`config.mk`:
```
export PLATFORM = asap7
export DESIGN_NAME = axis_line_splitter_flat
export DESIGN_NICKNAME = d
export VERILOG_FILES = /design/src/rtl/axis_line_splitter_pkg.sv /design/src/rtl/axis_line_splitter_if.sv /design/src/rtl/axis_line_splitter_skid.sv /design/src/rtl/axis_line_splitter.sv /design/src/flat_wrapper.sv
export SDC_FILE = /design/constraint.sdc
export NUM_CORES = 1
export LEC_CHECK = 0
export ABC_AREA = 1
export BUFFER_PORTS_ARGS = -buffer_cell BUFx3_ASAP7_75t_R
export CAP_MARGIN = 10
export CORE_ASPECT_RATIO = 1.25
export CORE_MARGIN = 1
export CORE_UTILIZATION = 28
export CORNER = TC
export CTS_CLUSTER_SIZE = 40
export DETAILED_ROUTE_END_ITERATION = 10
export PLACE_DENSITY_LB_ADDON = 0.2
export SLEW_MARGIN = 20
export SYNTH_ARGS = -nofsm -noshare
export SYNTH_HDL_FRONTEND = slang
export SYNTH_HIERARCHICAL = 1
export SYNTH_MINIMUM_KEEP_SIZE = 0
export SYNTH_SLANG_ARGS = --single-unit
```
`constraint.sdc`:
```
# times in ps, capacitances in fF
create_clock -name clk_i -period 335 [get_ports clk_i]
set_clock_uncertainty 15 [all_clocks]
set_input_delay 16.75 -clock clk_i [delete_from_list [all_inputs] [get_ports clk_i]]
set_output_delay 16.75 -clock clk_i [all_outputs]
set_load 2 [all_outputs]
```
`src/rtl/axis_line_splitter_pkg.sv`:
```
// Shared types and constants for the line splitter and its skid buffers.
package axis_line_splitter_pkg;

  localparam int DATA_W = 8;

  localparam logic DEST_M0 = 1'b0;
  localparam logic DEST_M1 = 1'b1;

  typedef struct packed {
    logic [DATA_W-1:0] data;
    logic              sof;
    logic              eol;
  } axis_beat_t;

  // Group counter width; a one-line group still needs a 1-bit counter.
  function automatic int cnt_width(input int n);
    return (n > 1) ? $clog2(n) : 1;
  endfunction

endpackage

```
`src/rtl/axis_line_splitter_if.sv`:
```
// Stream bundle carrying data plus start-of-frame / end-of-line markers.
interface axis_line_splitter_if;
  import axis_line_splitter_pkg::*;

  logic [DATA_W-1:0] data;
  logic              sof;
  logic              eol;
  logic              valid;
  logic              ready;

  modport master (output data, output sof, output eol, output valid, input ready);
  modport slave  (input data, input sof, input eol, input valid, output ready);
endinterface

```
`src/rtl/axis_line_splitter_skid.sv`:
```
// Two-entry registered skid buffer: main register feeds the output, skid register
// catches the one beat that arrives while the output is stalled.
module axis_skid_buffer
  import axis_line_splitter_pkg::*;
(
  input  logic                 clk_i,
  input  logic                 rst_i,
  axis_line_splitter_if.slave  s_axis,
  axis_line_splitter_if.master m_axis
);

  axis_beat_t r_main;
  axis_beat_t r_skid;
  logic       r_main_vld;
  logic       r_skid_vld;
  logic       r_ready;

  axis_beat_t w_in_beat;
  axis_beat_t w_main_nxt;
  axis_beat_t w_skid_nxt;
  logic       w_main_vld_nxt;
  logic       w_skid_vld_nxt;
  logic       w_in_fire;
  logic       w_out_fire;

  assign w_in_beat  = '{data: s_axis.data, sof: s_axis.sof, eol: s_axis.eol};
  assign w_in_fire  = s_axis.valid && r_ready;
  assign w_out_fire = r_main_vld && m_axis.ready;

  always_comb begin
    w_main_nxt     = r_main;
    w_skid_nxt     = r_skid;
    w_main_vld_nxt = r_main_vld;
    w_skid_vld_nxt = r_skid_vld;
    if (r_skid_vld) begin
      // Input is blocked here; only a drain can move the skid beat forward.
      if (w_out_fire) begin
        w_main_nxt     = r_skid;
        w_skid_vld_nxt = 1'b0;
      end else begin
        w_skid_vld_nxt = 1'b1;
      end
    end else if (w_in_fire) begin
      if (!r_main_vld || w_out_fire) begin
        w_main_nxt     = w_in_beat;
        w_main_vld_nxt = 1'b1;
      end else begin
        w_skid_nxt     = w_in_beat;
        w_skid_vld_nxt = 1'b1;
      end
    end else if (w_out_fire) begin
      w_main_vld_nxt = 1'b0;
    end else begin
      w_main_vld_nxt = r_main_vld;
    end
  end

  always_ff @(posedge clk_i or posedge rst_i) begin
    if (rst_i) begin
      r_main     <= '0;
      r_skid     <= '0;
      r_main_vld <= 1'b0;
      r_skid_vld <= 1'b0;
      r_ready    <= 1'b0;
    end else begin
      r_main     <= w_main_nxt;
      r_skid     <= w_skid_nxt;
      r_main_vld <= w_main_vld_nxt;
      r_skid_vld <= w_skid_vld_nxt;
      r_ready    <= !w_skid_vld_nxt;
    end
  end

  assign s_axis.ready = r_ready;
  assign m_axis.valid = r_main_vld;
  assign m_axis.data  = r_main.data;
  assign m_axis.sof   = r_main.sof;
  assign m_axis.eol   = r_main.eol;

endmodule

```
`src/rtl/axis_line_splitter.sv`:
```
// Routes whole lines of one stream to two outputs, alternating every LINE_GROUP
// lines; each frame (sof) restarts on FIRST_DEST.
module axis_line_splitter
  import axis_line_splitter_pkg::*;
#(
  parameter int   LINE_GROUP = 1,
  parameter logic FIRST_DEST = 1'b0
) (
  input  logic                 clk_i,
  input  logic                 rst_i,
  axis_line_splitter_if.slave  s_axis,
  axis_line_splitter_if.master m0_axis,
  axis_line_splitter_if.master m1_axis,
  output logic                 dest_o,
  output logic                 sof_err_o
);

  localparam int               CNT_W    = cnt_width(LINE_GROUP);
  localparam logic [CNT_W-1:0] CNT_LAST = CNT_W'(LINE_GROUP - 1);

  axis_line_splitter_if w_b0 ();
  axis_line_splitter_if w_b1 ();

  logic             r_dest;
  logic             r_in_line;
  logic             r_sof_err;
  logic [CNT_W-1:0] r_grp_cnt;

  logic             w_beat_dest;
  logic             w_accept;
  logic [CNT_W-1:0] w_cnt_base;
  logic [CNT_W-1:0] w_cnt_nxt;
  logic             w_dest_nxt;

  assign w_beat_dest = s_axis.sof ? FIRST_DEST : r_dest;
  assign w_accept    = s_axis.valid && s_axis.ready;

  // Only the selected buffer can stall the input.
  assign s_axis.ready = (w_beat_dest == DEST_M1) ? w_b1.ready : w_b0.ready;

  assign w_b0.valid = s_axis.valid && (w_beat_dest == DEST_M0);
  assign w_b0.data  = s_axis.data;
  assign w_b0.sof   = s_axis.sof;
  assign w_b0.eol   = s_axis.eol;
  assign w_b1.valid = s_axis.valid && (w_beat_dest == DEST_M1);
  assign w_b1.data  = s_axis.data;
  assign w_b1.sof   = s_axis.sof;
  assign w_b1.eol   = s_axis.eol;

  axis_skid_buffer u_skid_m0 (.clk_i(clk_i), .rst_i(rst_i), .s_axis(w_b0), .m_axis(m0_axis));
  axis_skid_buffer u_skid_m1 (.clk_i(clk_i), .rst_i(rst_i), .s_axis(w_b1), .m_axis(m1_axis));

  always_comb begin
    // sof restarts the group before the eol rule so single-beat lines count too.
    w_cnt_base = s_axis.sof ? '0 : r_grp_cnt;
    w_cnt_nxt  = w_cnt_base;
    w_dest_nxt = w_beat_dest;
    if (s_axis.eol) begin
      if (w_cnt_base == CNT_LAST) begin
        w_cnt_nxt  = '0;
        w_dest_nxt = ~w_beat_dest;
      end else begin
        w_cnt_nxt  = w_cnt_base + CNT_W'(1);
        w_dest_nxt = w_beat_dest;
      end
    end else begin
      w_cnt_nxt  = w_cnt_base;
      w_dest_nxt = w_beat_dest;
    end
  end

  always_ff @(posedge clk_i or posedge rst_i) begin
    if (rst_i) begin
      r_dest    <= FIRST_DEST;
      r_grp_cnt <= '0;
      r_in_line <= 1'b0;
      r_sof_err <= 1'b0;
    end else if (w_accept) begin
      r_dest    <= w_dest_nxt;
      r_grp_cnt <= w_cnt_nxt;
      r_in_line <= ~s_axis.eol;
      r_sof_err <= s_axis.sof && r_in_line;
    end else begin
      r_sof_err <= 1'b0;
    end
  end

  assign dest_o    = r_dest;
  assign sof_err_o = r_sof_err;

endmodule
```
`src/flat_wrapper.sv`:
```
// flat-port wrapper written by rule: the top's interface ports become plain ports
module axis_line_splitter_flat import axis_line_splitter_pkg::*;
#(
  parameter int   LINE_GROUP = 1,
  parameter logic FIRST_DEST = 1'b0
)
  (clk_i, rst_i, dest_o, sof_err_o, s_axis_data, s_axis_sof, s_axis_eol, s_axis_valid, s_axis_ready, m0_axis_data, m0_axis_sof, m0_axis_eol, m0_axis_valid, m0_axis_ready, m1_axis_data, m1_axis_sof, m1_axis_eol, m1_axis_valid, m1_axis_ready);
  axis_line_splitter_if s_axis_i ();
  axis_line_splitter_if m0_axis_i ();
  axis_line_splitter_if m1_axis_i ();
  input  logic clk_i;
  input  logic rst_i;
  output logic dest_o;
  output logic sof_err_o;
  input wire logic [$bits(s_axis_i.data)-1:0] s_axis_data;
  input wire logic [$bits(s_axis_i.sof)-1:0] s_axis_sof;
  input wire logic [$bits(s_axis_i.eol)-1:0] s_axis_eol;
  input wire logic [$bits(s_axis_i.valid)-1:0] s_axis_valid;
  output wire logic [$bits(s_axis_i.ready)-1:0] s_axis_ready;
  output wire logic [$bits(m0_axis_i.data)-1:0] m0_axis_data;
  output wire logic [$bits(m0_axis_i.sof)-1:0] m0_axis_sof;
  output wire logic [$bits(m0_axis_i.eol)-1:0] m0_axis_eol;
  output wire logic [$bits(m0_axis_i.valid)-1:0] m0_axis_valid;
  input wire logic [$bits(m0_axis_i.ready)-1:0] m0_axis_ready;
  output wire logic [$bits(m1_axis_i.data)-1:0] m1_axis_data;
  output wire logic [$bits(m1_axis_i.sof)-1:0] m1_axis_sof;
  output wire logic [$bits(m1_axis_i.eol)-1:0] m1_axis_eol;
  output wire logic [$bits(m1_axis_i.valid)-1:0] m1_axis_valid;
  input wire logic [$bits(m1_axis_i.ready)-1:0] m1_axis_ready;
  assign s_axis_i.data = s_axis_data;
  assign s_axis_i.sof = s_axis_sof;
  assign s_axis_i.eol = s_axis_eol;
  assign s_axis_i.valid = s_axis_valid;
  assign s_axis_ready = s_axis_i.ready;
  assign m0_axis_data = m0_axis_i.data;
  assign m0_axis_sof = m0_axis_i.sof;
  assign m0_axis_eol = m0_axis_i.eol;
  assign m0_axis_valid = m0_axis_i.valid;
  assign m0_axis_i.ready = m0_axis_ready;
  assign m1_axis_data = m1_axis_i.data;
  assign m1_axis_sof = m1_axis_i.sof;
  assign m1_axis_eol = m1_axis_i.eol;
  assign m1_axis_valid = m1_axis_i.valid;
  assign m1_axis_i.ready = m1_axis_ready;
  axis_line_splitter #(.LINE_GROUP(LINE_GROUP), .FIRST_DEST(FIRST_DEST)) u_core (.clk_i(clk_i), .rst_i(rst_i), .s_axis(s_axis_i), .m0_axis(m0_axis_i), .m1_axis(m1_axis_i), .dest_o(dest_o), .sof_err_o(sof_err_o));
endmodule
```
`asap7_excerpts/config.mk`:
```
# Some lines of asap7/config.mk
# The design's config.mk overrides what is set with ?=.
export DONT_USE_CELLS          = *x1p*_ASAP7* *xp*_ASAP7*
export DONT_USE_CELLS          += SDF* ICG*
export PLACE_DENSITY ?= 0.60
export MIN_ROUTING_LAYER       ?= M2
export MIN_CLK_ROUTING_LAYER   ?= M4
export MAX_ROUTING_LAYER       ?= M7
```
`asap7_excerpts/tech.lef`:
```
# Some lines of asap7/lef/asap7_tech_1x_201209.lef
LAYER M1
  TYPE ROUTING ;
  DIRECTION VERTICAL ;
  PITCH 0.036 ;
  WIDTH 0.018 ;
END M1
LAYER M2
  TYPE ROUTING ;
  DIRECTION HORIZONTAL ;
  WIDTH 0.018 ;
  PITCH 0.045 0.036 ;
END M2
LAYER M3
  TYPE ROUTING ;
  DIRECTION VERTICAL ;
  PITCH 0.036 ;
  WIDTH 0.018 ;
END M3
LAYER M4
  TYPE ROUTING ;
  DIRECTION HORIZONTAL ;
  PITCH 0.048 ;
  WIDTH 0.024 ;
END M4
LAYER M5
  TYPE ROUTING ;
  DIRECTION VERTICAL ;
  PITCH 0.048 ;
  WIDTH 0.024 ;
END M5
LAYER M6
  TYPE ROUTING ;
  DIRECTION HORIZONTAL ;
  PITCH 0.064 ;
  WIDTH 0.032 ;
END M6
LAYER M7
  TYPE ROUTING ;
  DIRECTION VERTICAL ;
  PITCH 0.064 ;
  WIDTH 0.032 ;
  TYPE ROUTING ;
  DIRECTION VERTICAL ;
END M7
# Some lines of asap7/lef/asap7sc7p5t_28_R_1x_220121a.lef
SITE asap7sc7p5t
  CLASS CORE ;
  SIZE 0.054 BY 0.270 ;
END asap7sc7p5t
```
`asap7_excerpts/setRC.tcl`:
```
# Some lines of asap7/setRC.tcl
# Resistance in kohm and capacitance in fF, per um of wire. Final timing uses extracted values instead.
set_layer_rc -layer M2 -resistance 4.62311E-02 -capacitance 1.84542E-01
set_layer_rc -layer M3 -resistance 3.63251E-02 -capacitance 1.53955E-01
set_layer_rc -layer M4 -resistance 2.03083E-02 -capacitance 1.89434E-01
set_layer_rc -layer M5 -resistance 1.93005E-02 -capacitance 1.71593E-01
set_layer_rc -layer M6 -resistance 1.18619E-02 -capacitance 1.76146E-01
set_layer_rc -layer M7 -resistance 1.25311E-02 -capacitance 1.47030E-01
set_wire_rc -signal -resistance 3.23151E-02 -capacitance 1.73323E-01
set_wire_rc -clock -resistance 5.13971E-02 -capacitance 1.44549E-01
```
`asap7_excerpts/cells.lib`:
```
/* Parts of the Liberty data used for synthesis and timing (excerpt, values as in the source).
   Cells: for some kinds of gate, the type with the most instances after synthesis (run 1). It also
   covers part of the worst setup path after layout (run 1). Some of that path's arcs have their
   delay table, with only the index points near the path's slews and loads. All files have the units
   and conditions of the first. Other cells, attributes and tables are omitted. */
/* asap7/lib/NLDM/asap7sc7p5t_INVBUF_RVT_TT_nldm_220122.lib.gz */
library (asap7sc7p5t_INVBUF_RVT_TT_nldm_211120) {
  delay_model : table_lookup;
  capacitive_load_unit (1,ff);
  leakage_power_unit : "1pW";
  time_unit : "1ps";
  voltage_unit : "1V";
  nom_temperature : 25;
  nom_voltage : 0.7;
  operating_conditions (PVT_0P7V_25C) {
    process : 1;
    temperature : 25;
    voltage : 0.7;
  }
  lu_table_template (delay_template_7x7_x1) {
    variable_1 : input_net_transition;
    variable_2 : total_output_net_capacitance;
  }
  cell (INVx1_ASAP7_75t_R) {
    area : 0.04374;
    leakage_power () {
      value : 51.1588;
    }
    pin (Y) {
      direction : output;
      function : "!A";
      timing () {
        related_pin : "A";
        timing_sense : negative_unate;
        timing_type : combinational;
        cell_rise (delay_template_7x7_x1) {
          index_1 ("10, 20");
          index_2 ("0.72, 1.44");
          values ( \
            "8.69936, 11.6159", \
            "11.5932, 15.2686" \
          );
        }
      }
    }
    pin (A) {
      direction : input;
      capacitance : 0.619928;
      rise_capacitance : 0.619928;
      fall_capacitance : 0.619647;
    }
  }
}
/* asap7/lib/NLDM/asap7sc7p5t_OA_RVT_TT_nldm_211120.lib.gz */
library (asap7sc7p5t_OA_RVT_TT_nldm_211120) {
  lu_table_template (delay_template_7x7_x1) {
    variable_1 : input_net_transition;
    variable_2 : total_output_net_capacitance;
  }
  cell (OAI21x1_ASAP7_75t_R) {
    area : 0.11664;
    leakage_power () {
      value : 140.085;
    }
    pin (Y) {
      direction : output;
      function : "(!A1 * !A2) + (!B)";
      timing () {
        related_pin : "A2";
        timing_sense : negative_unate;
        timing_type : combinational;
        cell_fall (delay_template_7x7_x1) {
          index_1 ("40, 80, 160");
          index_2 ("1.44, 2.88, 5.76");
          values ( \
            "16.9359, 21.9755, 30.9006", \
            "21.7487, 28.0838, 38.6772", \
            "27.8013, 36.4449, 50.1675" \
          );
        }
      }
    }
    pin (A1) {
      direction : input;
      capacitance : 1.1124;
      rise_capacitance : 1.1124;
      fall_capacitance : 1.09705;
    }
    pin (A2) {
      direction : input;
      capacitance : 0.952497;
      rise_capacitance : 0.952497;
      fall_capacitance : 0.952422;
    }
    pin (B) {
      direction : input;
      capacitance : 1.25069;
      rise_capacitance : 1.24855;
      fall_capacitance : 1.25069;
    }
  }
}
/* asap7/lib/NLDM/asap7sc7p5t_SEQ_RVT_TT_nldm_220123.lib */
library (asap7sc7p5t_SEQ_RVT_TT_nldm_220123) {
  lu_table_template (delay_template_7x7) {
    variable_1 : input_net_transition;
    variable_2 : total_output_net_capacitance;
  }
  cell (DFFASRHQNx1_ASAP7_75t_R) {
    area : 0.37908;
    leakage_power () {
      value : 288.555;
    }
    pin (QN) {
      direction : output;
      function : "IQN";
      timing () {
        related_pin : "CLK";
        timing_sense : non_unate;
        timing_type : rising_edge;
        cell_rise (delay_template_7x7) {
          index_1 ("20, 40, 80");
          index_2 ("1.44, 2.88, 5.76, 11.52");
          values ( \
            "61.5683, 70.0939, 84.197, 108.496", \
            "67.1315, 75.668, 89.7751, 114.05", \
            "75.034, 83.5705, 97.6775, 121.97" \
          );
        }
      }
    }
    pin (CLK) {
      direction : input;
      capacitance : 0.462899;
      rise_capacitance : 0.462899;
      fall_capacitance : 0.461096;
    }
    pin (D) {
      direction : input;
      capacitance : 0.561679;
      rise_capacitance : 0.561679;
      fall_capacitance : 0.558755;
    }
    pin (RESETN) {
      direction : input;
      capacitance : 0.73979;
      rise_capacitance : 0.73979;
      fall_capacitance : 0.737324;
    }
    pin (SETN) {
      direction : input;
      capacitance : 1.07945;
      rise_capacitance : 1.07724;
      fall_capacitance : 1.07945;
    }
    ff (IQN,IQNN) {
      clear : "!SETN";
      clocked_on : "CLK";
      next_state : "!D";
      preset : "!RESETN";
    }
  }
}
/* asap7/lib/NLDM/asap7sc7p5t_SIMPLE_RVT_TT_nldm_211120.lib.gz */
library (asap7sc7p5t_SIMPLE_RVT_TT_nldm_211120) {
  lu_table_template (delay_template_7x7_x1) {
    variable_1 : input_net_transition;
    variable_2 : total_output_net_capacitance;
  }
  cell (AND2x2_ASAP7_75t_R) {
    area : 0.08748;
    pin (Y) {
      direction : output;
      function : "(A * B)";
      timing () {
        related_pin : "B";
        timing_sense : positive_unate;
        timing_type : combinational;
        cell_fall (delay_template_7x7_x1) {
          index_1 ("20, 40, 80");
          index_2 ("1.44, 2.88, 5.76");
          values ( \
            "24.3725, 27.4639, 32.7735", \
            "30.8326, 34.0313, 39.3245", \
            "39.9316, 43.3393, 48.9381" \
          );
        }
      }
    }
    pin (A) {
      direction : input;
      capacitance : 0.483326;
      rise_capacitance : 0.483326;
      fall_capacitance : 0.470103;
    }
    pin (B) {
      direction : input;
      capacitance : 0.526322;
      rise_capacitance : 0.526025;
      fall_capacitance : 0.526322;
    }
  }
  cell (NAND2x1_ASAP7_75t_R) {
    area : 0.08748;
    leakage_power () {
      value : 91.2355;
    }
    pin (Y) {
      direction : output;
      function : "(!A) + (!B)";
    }
    pin (A) {
      direction : input;
      capacitance : 0.990183;
      rise_capacitance : 0.990183;
      fall_capacitance : 0.953971;
    }
    pin (B) {
      direction : input;
      capacitance : 0.990331;
      rise_capacitance : 0.988843;
      fall_capacitance : 0.990331;
    }
  }
  cell (NOR2x1_ASAP7_75t_R) {
    area : 0.08748;
    pin (Y) {
      direction : output;
      function : "(!A * !B)";
      timing () {
        related_pin : "B";
        timing_sense : negative_unate;
        timing_type : combinational;
        cell_fall (delay_template_7x7_x1) {
          index_1 ("10, 20");
          index_2 ("0.72, 1.44");
          values ( \
            "9.06089, 11.5417", \
            "11.6821, 14.8341" \
          );
        }
      }
    }
    pin (A) {
      direction : input;
      capacitance : 1.00136;
      rise_capacitance : 0.963743;
      fall_capacitance : 1.00136;
    }
    pin (B) {
      direction : input;
      capacitance : 1.01718;
      rise_capacitance : 1.01718;
      fall_capacitance : 1.01471;
    }
  }
}
```
# Use of the excerpt's cells after synthesis (run 1)
[synth_cells_by_type]
columns = ["lib_cell", "count", "total_area_um2"]
rows = [
  ["DFFASRHQNx1", 50, 18.954],
  ["OAI21x1", 48, 5.599],
  ["NAND2x1", 48, 4.199],
  ["INVx1", 33, 1.443],
  ["NOR2x1", 7, 0.612],
  ["AND2x2", 3, 0.262],
  ["types not in the excerpt (17)", 133, 15.396],
  ["all cells", 322, 46.466],
]

# Slew, load and delay along the final worst setup path (run 1)
# With extracted wires. A load is pins plus wire; the timer also models wire resistance, so a delay can differ from the table's value at that load.
[layout_path_start]
kind = "register to register"
launch_clk_at_ps = 59.7
[layout_arcs]
columns = ["lib_cell", "pins", "edge_in_out", "wire_delay_in_ps", "in_slew_ps", "load_cap_fF", "cell_delay_ps"]
rows = [
  ["DFFASRHQNx1", "CLK to QN", "rise to rise", 0.0, 28.3, 5.14, 83.3],
  ["NOR2x2", "A to Y", "rise to fall", 0.3, 60.1, 4.86, 30.5],
  ["AND2x2", "B to Y", "fall to fall", 0.2, 33.2, 2.61, 31.1],
  ["INVx1", "A to Y", "fall to rise", 0.2, 14.4, 1.09, 11.6],
  ["NOR2x1", "B to Y", "rise to fall", 0.0, 13.7, 1.09, 11.4],
  ["OAI21x1", "A2 to Y", "fall to rise", 0.1, 19.4, 12.18, 56.8],
  ["OAI21x1", "A2 to Y", "rise to fall", 4.6, 118.0, 1.93, 27.1],
  ["NAND2x2", "A to Y", "fall to rise", 0.2, 32.3, 0.60, 16.9],
]
[layout_path_end]
arrival_time_ps = 334.2
required_time_ps = 362.9
setup_slack_ps = 28.7

==> metrics.cfg, run 1 <==
[run_status]
status = finished clean

[final_layout]
final_nets = 451
num-fill-cells = 808
area_growth_pct = 21.2
antenna_cells = 0
drive_gt1_share_pct = 30.9
final_area_sq_um = 56.3

[pwr]
combinationalPowerShare_pct = 9.5
irDropWorstVdd_v = 0.00142
p_seq_share_pct = 50.5
p_int_mw = 0.161
p_sw_share_pct = 31.9
power.switching_mw = 0.0756
leakage_nw = 49.3
p_clk_share_pct = 40.0
p_total_mw = 0.237
powerDensity_mw_per_mm2 = 4200

[clock_tree]
clk_latency_ps = 61
cts_setup_buffers = 0
cts_resized = 0
clk_pin_slew_ps = 30
clockRootBuffer = BUFx4
cts-buffers-inserted = 5
cts_tree = done
clk_path_buf_depth = 2
clkSinkCount = 50
htreeDepth = 2

[global_route]
gr-total-overflow = 0
grt_use_total_pct = 5.19
first_global_vias = 2899
grt_pass1_wl_microns = 1440
grt_max_degree = 24

[setup_path]
crit_fanout = 10
start_kind = register
reg2reg_depth = 7
r2r-end = u_core/u_skid_m1/m_axis.data[2]$_DFFE_PP0P_
reg2reg_from = u_core/dest_o$_DFFE_PP0P_
critical_path_class = reg2reg
worstPathArrival_ps = 334
endpoint_kind = register
reg2reg_slack_ps = 29
crit_required_ps = 363

[detailed_routing]
wl_per_cell_microns = 1.62
vias = 2969
dr.pass1.iters = 4
routed_via_density = 5.47
dr.first_iter.drc_count = 49
drt_wl_total_microns = 881
detail-route-antenna-nets = 0
drc = 0

[hold_path]
hold_end = u_core/u_skid_m0/r_skid[0]$_DFFE_PP0P_
min_from = s_axis_eol
min_path_type = in2reg
hold_depth = 5

[sta]
fin_crit_ps = 306
fin_setup_tns_ps = 0
setup_viol = 0
min_period_over_period_pct = 91.4
grt_setup_unrepaired = no
fmax_mhz = 3260
tightest_slew_ps = 216
whs_ps = 1.85
hold_viol_final = 0
maxSlewHeadroom_pct = 32.6
finalMaxSlewViolations = 0

[synthesis]
yosysTopAreaCellShare_pct = 40.8
synth_area_sq_um = 46.5
synthTopCellsByArea = DFFASRHQNx1, OAI21x1, NAND2x1
synth_cells = 322
synth_top_cell_by_area = DFFASRHQNx1
ys_seq_area_share_pct = 40.8
synth_warnings = 35
syn_avg_cell_area_sq_um = 0.144
ys_ff_latch = 50
synth.distinct_cells = 23

[placed_design]
dp_hpwl_microns = 633
gp_congestion = 0.500
placed_area_sq_um = 52.9
portBuffers = 39

[floorplanning]
rows = 53
start_util_pct = 28.4
core_area_sq_um = 164
die_y_microns = 16.4
die_w_microns = 13.5
ioPinCount = 40
die_area_sq_um = 222

[flow_run]
maxCapViolCount = 0

-- Yosys cell counts, drive strengths merged --
cell type   n
OAI21      48
DFFASRHQN  50
AOI21       3
NAND3      20
OR3        21
BUF        21
NOR2       12
TIEHI       3
NAND2      71
AND2        3
INV        45
AO21       24
XNOR2       1
-- flip-flops by register name (all words and copies together) (netlist names) --
register and count:
u_core/u_skid_m1/r_skid_vld 1, u_core/u_skid_m1/m_axis.data 8, u_core/u_skid_m0/m_axis.data 8, u_core/u_skid_m0/m_axis.valid 1, u_core/u_skid_m0/m_axis.sof 1, u_core/r_grp_cnt 1, u_core/u_skid_m1/m_axis.eol 1, u_core/dest_o 1
u_core/u_skid_m1/r_skid 10, u_core/u_skid_m1/s_axis.ready 1, u_core/u_skid_m0/s_axis.ready 1, u_core/u_skid_m0/r_skid 10, u_core/u_skid_m1/m_axis.sof 1, u_core/u_skid_m0/m_axis.eol 1, u_core/sof_err_o 1, u_core/u_skid_m0/r_skid_vld 1
u_core/u_skid_m1/m_axis.valid 1, u_core/r_in_line 1
-- per-stage QoR --
| step | cells | utilization (%) | setup WS (ps) |
|---|---|---|---|
| floorplan | 369 | - | 56.0 |
| global placement | 498 | 32.3 | 34.0 |
| detailed placement | 498 | 32.3 | 31.6 |
| CTS | 543 | 34.4 | 29.2 |
| global route | 543 | 34.4 | 18.3 |
| finish | 543 | 34.4 | 28.7 |
-- power groups by stage --
stage | sequential [mW] | combinational [mW] | clock [mW]
finish | 0.120 | 0.0225 | 0.0948
global route | 0.119 | 0.0240 | 0.103
floorplan | 0.124 | 0.00915 | 0
global placement | 0.124 | 0.0162 | 0
CTS | 0.119 | 0.0227 | 0.0980
detailed placement | 0.124 | 0.0162 | 0
-- worst max-delay path by stage --
| stage | from | end | slack [ps] | cells past startpoint |
|---|---|---|---|---|
| 2_1_floorplan | u_core/dest_o$_DFFE_PP0P_ | u_core/u_skid_m1/m_axis.data[0]$_DFFE_PP0P_ | 56 | 7 |
| 3_3_place_gp | u_core/dest_o$_DFFE_PP0P_ | u_core/u_skid_m1/m_axis.data[1]$_DFFE_PP0P_ | 34 | 7 |
| 3_5_place_dp | u_core/dest_o$_DFFE_PP0P_ | u_core/u_skid_m1/m_axis.data[4]$_DFFE_PP0P_ | 32 | 7 |
| 4_1_cts | u_core/dest_o$_DFFE_PP0P_ | u_core/u_skid_m1/m_axis.data[2]$_DFFE_PP0P_ | 29 | 7 |
| 5_1_grt | u_core/dest_o$_DFFE_PP0P_ | u_core/u_skid_m1/m_axis.data[3]$_DFFE_PP0P_ | 18 | 7 |
| 6_report | u_core/dest_o$_DFFE_PP0P_ | u_core/u_skid_m1/m_axis.data[2]$_DFFE_PP0P_ | 29 | 7 |
-- layout make-up --
type	instances	area (sq um)	share of cell area (%)
Tap cell	106	3.09	5.49
Sequential cell	50	19.0	33.6
Tie cell	50	2.19	3.88
Multi-Input combinational cell	203	22.4	39.8
Clock inverter	2	0.160	0.285
Inverter	45	2.26	4.01
Timing Repair Buffer	81	6.66	11.8
Clock buffer	6	0.583	1.04
-- logic make-up after synthesis --
family                 synth area share [%]
AND/OR/NAND/NOR                        30.6
AO/OA/AOI/OAI                          17.4
buffers and inverters                  10.6
flip-flops                             40.8
other                                 0.282
XOR/XNOR                              0.345
-- cells in the final DEF (no fill, tap or decap), drive strengths merged --
cell type	n
DFFASRHQN	50
BUF	87
NAND3	20
OAI21	48
NOR2	12
XNOR2	1
AO21	24
NAND2	71
OR3	21
AOI21	3
AND2	3
INV	47
TIEHI	50
-- metal layers --
metal,global-route usage [%],wire length [microns],vias up
M1,-,-,1190
M2,11.0,339,1642
M3,11.1,464,104
M4,1.69,48,33
M5,1.49,29,0
M6,0,0,0
M7,0,0,-
-- timing repair --
item                                    4_1_cts  5_1_grt
endpoints found under the hold margin        94        0
hold buffers                                 37        0
endpoints found under the setup margin        0        0
-- worst max-delay path: stages, from the launching register on --
cell and delay [ps]:
DFFASRHQNx1 83, NOR2x2 31, AND2x2 31, INVx1 12, NOR2x1 11, OAI21x1 57
OAI21x1 27, NAND2x2 17
Note: power is estimated with default switching activity, not from simulation.
==> run 2: changes to the inputs <==
- MAX_ROUTING_LAYER: not set -> M5
==> run 2 against run 1 <==
- sequential cell count unchanged
- total power decreased by 0.12%
- maximum frequency decreased by 0.20%
- sequential share of layout area unchanged
- global-route usage increased by 1.5 points
- combinational power about the same
- core utilization unchanged
- first-iteration DRC count increased by 14%
- sequential power about the same
- critical path depth unchanged
- critical path type unchanged
==> metrics.cfg, run 2 (synthesis results as in run 1) <==
[final_layout]
drive_gt1_share_pct = 30.9  ; unchanged
antenna_cells = 0  ; unchanged
post_layout_nonfiller_instances = 543  ; unchanged
final_area_sq_um = 56.3  ; unchanged
top_regs = u_core/u_skid_m0/r_skid (10), u_core/u_skid_m1/r_skid (10)
final_nets = 451  ; unchanged
area_growth_pct = 21.2  ; unchanged
final_cell_mix = DFFASRHQNx1, TIEHIx1, OAI21x1, NAND2x1, BUFx3
num-fill-cells = 821  ; +1.6%

[hold_path]
min_path_type = in2reg

[floorplanning]
ioPinCount = 40  ; unchanged
die_area_sq_um = 222  ; unchanged
start_util_pct = 28.4  ; unchanged
rows = 53  ; unchanged
core_area_sq_um = 164  ; unchanged
die_y_microns = 16.4  ; unchanged
die_w_microns = 13.5  ; unchanged

[setup_path]
slowest_delay_ps = 84  ; about the same
crit_path_frequent_cell = OAI21x1
reg2reg_slack_ps = 28  ; about the same
slowest_stage = DFFASRHQNx1
critical_path_class = reg2reg
crit_fanout = 10  ; unchanged
crit_required_ps = 364  ; about the same
cp_cell_sequence = NOR2x2, AND2x2, INVx1, NOR2x1, OAI21x1, OAI21x1, NAND2x2
start_kind = register
endpoint_kind = register
worstPathArrival_ps = 336  ; +2 ps

[clock_tree]
clk_pin_slew_ps = 30  ; about the same
cts-buffers-inserted = 5  ; unchanged
cts-hold-fix-buffers = 37  ; unchanged
cts_setup_buffers = 0  ; unchanged
clk_path_buf_depth = 2  ; unchanged
clockRootBuffer = BUFx4
cts_resized = 0  ; unchanged
clk_latency_ps = 62  ; about the same
clkSinkCount = 50  ; unchanged
cts_tree = done
htreeDepth = 2  ; unchanged

[sta]
fin_crit_ps = 307  ; +0.627 ps
min_period_over_period_pct = 91.6  ; +0.19 points
finalMaxSlewViolations = 0  ; unchanged
grt_setup_unrepaired = no
hold_viol_final = 0  ; unchanged
maxSlewHeadroom_pct = 34.7  ; +2.2 points
tightest_slew_ps = 209  ; -6.96 ps
fin_setup_tns_ps = 0  ; unchanged
setup_viol = 0  ; unchanged
whs_ps = 1.91  ; +0.0597 ps
fmax_mhz = 3260  ; -0.20%

[placed_design]
gp_congestion = 0.530  ; +6.0%
placed_area_sq_um = 52.9  ; unchanged
dp_cells = 498  ; unchanged
dp_hpwl_microns = 638  ; +0.82%
portBuffers = 39  ; unchanged

[pwr]
powerDensity_mw_per_mm2 = 4200  ; -0.12%
leakage_nw = 49.3  ; unchanged
irDropWorstVdd_v = 0.00145  ; +2.5%

[global_route]
m3_usage_pct = 11.1  ; +0.014 points
use_m4_pct = 1.62  ; -0.073 points
grt_pass1_wl_microns = 1420  ; -1.4%
gr-total-overflow = 0  ; unchanged
grt_max_degree = 24  ; unchanged
grt_use_total_pct = 6.70  ; +1.5 points
busiest_layer = M3
first_global_vias = 2866  ; -1.1%
use_m2_pct = 10.8  ; -0.19 points

[detailed_routing]
drc = 0  ; unchanged
dr.pass1.iters = 2  ; -2
routed_via_density = 5.55  ; +1.6%
vias = 3016  ; +1.6%
dr.first_iter.drc_count = 56  ; +14%
drt_wl_total_microns = 884  ; +0.34%
detail-route-antenna-nets = 0  ; unchanged
wl_per_cell_microns = 1.63  ; +0.34%

[run_status]
status = finished clean

[flow_run]
maxCapViolCount = 0  ; unchanged

run 2: cell counts in the layout (fill, tap and decap cells not counted):
No cell type changed its count.
run 2: cell type report:
class                      count  area [sq um]  share of cell area [%]
sequential                    50          19.0                    33.6
tap                          106          3.09                    5.49
clock buffer                   6         0.583                    1.04
inverter                      45          2.26                    4.01
tie                           50          2.19                    3.88
timing repair buffer          81          6.66                    11.8
multi-input combinational    203          22.4                    39.8
clock inverter                 2         0.160                   0.285
run 2: power by group:
group          internal, mW  switching (mW)
Sequential            0.119               0
Clock                0.0329          0.0617
Combinational       0.00874          0.0137
run 2: worst max-delay path, delay by kind of cell, from the launching register on:
| family | cells | cell delay [ps] |
|---|---|---|
| buffers and inverters | 1 | 12 |
| and+or+nand+nor | 4 | 90 |
| AOI/OAI and AO/OA | 2 | 84 |
| DFF | 1 | 84 |
run 2: routing by layer:
layer	vias to the layer above	wire, microns
M7	-	0
M6	0	0
M5	0	30
M4	35	46
M3	114	467
M2	1677	339
M1	1190	-
run 2: path summary, 6_finish.rpt:
path                                                             start  depth (start not counted)                                           to
setup / recovery                             u_core/dest_o$_DFFE_PP0P_                          7      u_core/u_skid_m1/m_axis.sof$_DFFE_PP0P_
hold / removal                                              s_axis_eol                          5       u_core/u_skid_m0/r_skid[0]$_DFFE_PP0P_
setup reg to reg                             u_core/dest_o$_DFFE_PP0P_                          7      u_core/u_skid_m1/m_axis.sof$_DFFE_PP0P_
hold reg to reg            u_core/u_skid_m0/m_axis.data[6]$_DFFE_PP0P_                          3  u_core/u_skid_m0/m_axis.data[6]$_DFFE_PP0P_
max in group asynchronous                                        rst_i                          4       u_core/u_skid_m1/r_skid[3]$_DFFE_PP0P_
min in group asynchronous                                        rst_i                          6                    u_core/dest_o$_DFFE_PP0P_
run 2: stage by stage:
step                      worst slack, ps  total power [mW]  util [%]
after floorplan                      56.0             0.133         -
after global placement               33.8             0.140      32.3
after detailed placement             29.0             0.140      32.3
after CTS                            28.2             0.240      34.4
after global routing                 16.3             0.247      34.4
final                                28.1             0.237      34.4
==> run 3: changes to the inputs <==
- PLACE_DENSITY_LB_ADDON: 0.2 -> not set
==> run 3 against run 2 <==
- sequential share of layout area grew 0.19 points
- clock power fell by 3.4%
- clock-buffer cell count is the same
- critical path depth stayed put
- sequential cell count stayed put
- global-route usage down 0.13 points
- largest power group unchanged
==> metrics.cfg, run 3 (synthesis results as in run 1) <==
[setup_path]
worstPathArrival_ps = 335  ; about the same
endpoint_kind = register
crit_path_frequent_cell = OAI21x1
crit_family = simple AND/OR/NAND/NOR gates
cp_cell_sequence = NOR2x2, AND2x2, INVx1, NOR2x1, OAI21x1, OAI21x1, NAND2x2
crit_required_ps = 360  ; -4 ps
critical_path_class = reg2reg
slowest_delay_ps = 84  ; about the same
start_kind = register
crit_fanout = 10  ; unchanged
slowest_stage = DFFASRHQNx1
path_buf_inv = 1  ; unchanged

[sta]
grt_setup_unrepaired = no
min_period_over_period_pct = 92.3  ; +0.71 points
tightest_slew_ps = 204  ; -4.83 ps
fin_setup_tns_ps = 0  ; unchanged
setup_viol = 0  ; unchanged
fin_crit_ps = 309  ; +2.39 ps
fmax_mhz = 3230  ; -0.77%
hold_viol_final = 0  ; unchanged
maxSlewHeadroom_pct = 36.3  ; +1.5 points
finalMaxSlewViolations = 0  ; unchanged

[detailed_routing]
dr.pass1.iters = 4  ; +2
drt_wl_total_microns = 833  ; -5.8%
dr.first_iter.drc_count = 55  ; -1.8%
drc = 0  ; unchanged
routed_via_density = 5.41  ; -2.7%
vias = 2914  ; -3.4%
wl_per_cell_microns = 1.55  ; -5.1%
detail-route-antenna-nets = 0  ; unchanged

[floorplanning]
rows = 53  ; unchanged
core_area_sq_um = 164  ; unchanged
die_area_sq_um = 222  ; unchanged
die_w_microns = 13.5  ; unchanged
start_util_pct = 28.4  ; unchanged
ioPinCount = 40  ; unchanged
die_y_microns = 16.4  ; unchanged

[final_layout]
num-fill-cells = 812  ; -1.1%
antenna_cells = 0  ; unchanged
top_regs = u_core/u_skid_m0/r_skid (10), u_core/u_skid_m1/r_skid (10)
final_area_sq_um = 56.0  ; -0.57%
drive_gt1_share_pct = 30.3  ; -0.64 points
final_util_pct = 34.2  ; -0.20 points
area_growth_pct = 20.6
final_nets = 447  ; -0.89%
final_cell_mix = DFFASRHQNx1, TIEHIx1, OAI21x1, NAND2x1, BUFx3

[hold_path]
min_path_type = in2reg

[pwr]
p_total_mw = 0.232  ; -1.8%
powerDensity_mw_per_mm2 = 4150  ; -1.2%
combinationalPowerShare_pct = 9.2  ; -0.3 points
p_seq_share_pct = 51.5  ; +1.0 points
p_int_mw = 0.160  ; -0.52%
irDropWorstVdd_v = 0.00162  ; +11%
power.switching_mw = 0.0720  ; -4.5%
p_sw_share_pct = 31.0  ; -0.88 points
p_clk_share_pct = 39.4  ; -0.6 points
leakage_nw = 49.1  ; -0.42%

[placed_design]
placed_area_sq_um = 53.0  ; +0.22%
dp_hpwl_microns = 648  ; +1.6%
portBuffers = 39  ; unchanged
gp_congestion = 0.546  ; +3.0%

[clock_tree]
cts-hold-fix-buffers = 31  ; -16%
htreeDepth = 2  ; unchanged
cts_setup_buffers = 0  ; unchanged
cts_resized = 0  ; unchanged
clk_latency_ps = 59  ; -2 ps
clk_path_buf_depth = 2  ; unchanged
cts-buffers-inserted = 5  ; unchanged
cts_tree = done
clk_pin_slew_ps = 30  ; about the same
clockRootBuffer = BUFx4
clkSinkCount = 50  ; unchanged

[global_route]
use_m2_pct = 10.1  ; -0.68 points
use_m4_pct = 0.964  ; -0.65 points
grt_use_total_pct = 6.57  ; -0.13 points
grt_pass1_wl_microns = 1420  ; about the same
grt_max_degree = 24  ; unchanged
m3_usage_pct = 11.5  ; +0.46 points
gr-total-overflow = 0  ; unchanged
first_global_vias = 2914  ; +1.7%
busiest_layer = M3

[run_status]
status = finished clean

[flow_run]
maxCapViolCount = 0  ; unchanged

[run 3: cell count changes in the layout (fill, tap and decap cells not counted)]
| cell | delta |
|---|---|
| BUFx2 | -6 |
| BUFx6f | -1 |
| BUFx3 | +3 |
[run 3: layer usage]
layer,vias up,wire length (microns)
M2,1605,298
M6,0,0
M7,-,0
M1,1182,-
M4,28,31
M3,99,473
M5,0,30
[run 3: worst register-to-register path: stages (launching register included)]
cell and delay [ps]:
DFFASRHQNx1 84, NOR2x2 31, AND2x2 31, INVx1 12, NOR2x1 11, OAI21x1 57, OAI21x1 31, NAND2x2 18
[run 3: worst paths after layout]
path                                                                   from                                     endpoint  slack (ps)  cells after the start
worst max-delay path                              u_core/dest_o$_DFFE_PP0P_  u_core/u_skid_m1/m_axis.data[1]$_DFFE_PP0P_          26                      7
worst max register to register                    u_core/dest_o$_DFFE_PP0P_  u_core/u_skid_m1/m_axis.data[1]$_DFFE_PP0P_          26                      7
max in group asynchronous                                             rst_i       u_core/u_skid_m0/r_skid[1]$_DFFE_PP0P_         242                      4
worst min register to register  u_core/u_skid_m0/m_axis.data[2]$_DFFE_PP0P_  u_core/u_skid_m0/m_axis.data[2]$_DFFE_PP0P_          51                      3
min in group asynchronous                                             rst_i                 u_core/r_grp_cnt$_DFFE_PP0P_           6                      6
worst min-delay path                                         s_axis_data[4]       u_core/u_skid_m1/r_skid[6]$_DFFE_PP0P_           2                      5
[run 3: power groups by stage]
stage | clock [mW] | combinational, mW | sequential [mW]
3_3_place_gp | 0 | 0.0160 | 0.124
2_1_floorplan | 0 | 0.00915 | 0.124
4_1_cts | 0.0942 | 0.0214 | 0.120
5_1_grt | 0.0992 | 0.0228 | 0.119
6_report | 0.0914 | 0.0213 | 0.120
3_5_place_dp | 0 | 0.0160 | 0.124
[run 3: area by class of cell]
cell class,instances,area (sq um),share of cell area [%]
Sequential cell,50,19.0,33.8
Timing Repair Buffer,77,6.34,11.3
Inverter,45,2.26,4.03
Tap cell,106,3.09,5.52
Clock buffer,6,0.583,1.04
Multi-Input combinational cell,203,22.4,40.1
Tie cell,50,2.19,3.90
Clock inverter,2,0.160,0.286
[run 3: through the flow]
stage	hold slack (ps)	worst slack (ps)	cells
floorplan	-10.8	56.0	369
finish	1.89	25.7	539
global route	1.70	13.4	539
detailed placement	10.7	30.9	500
CTS	0.198	27.6	539
global placement	10.5	37.0	500
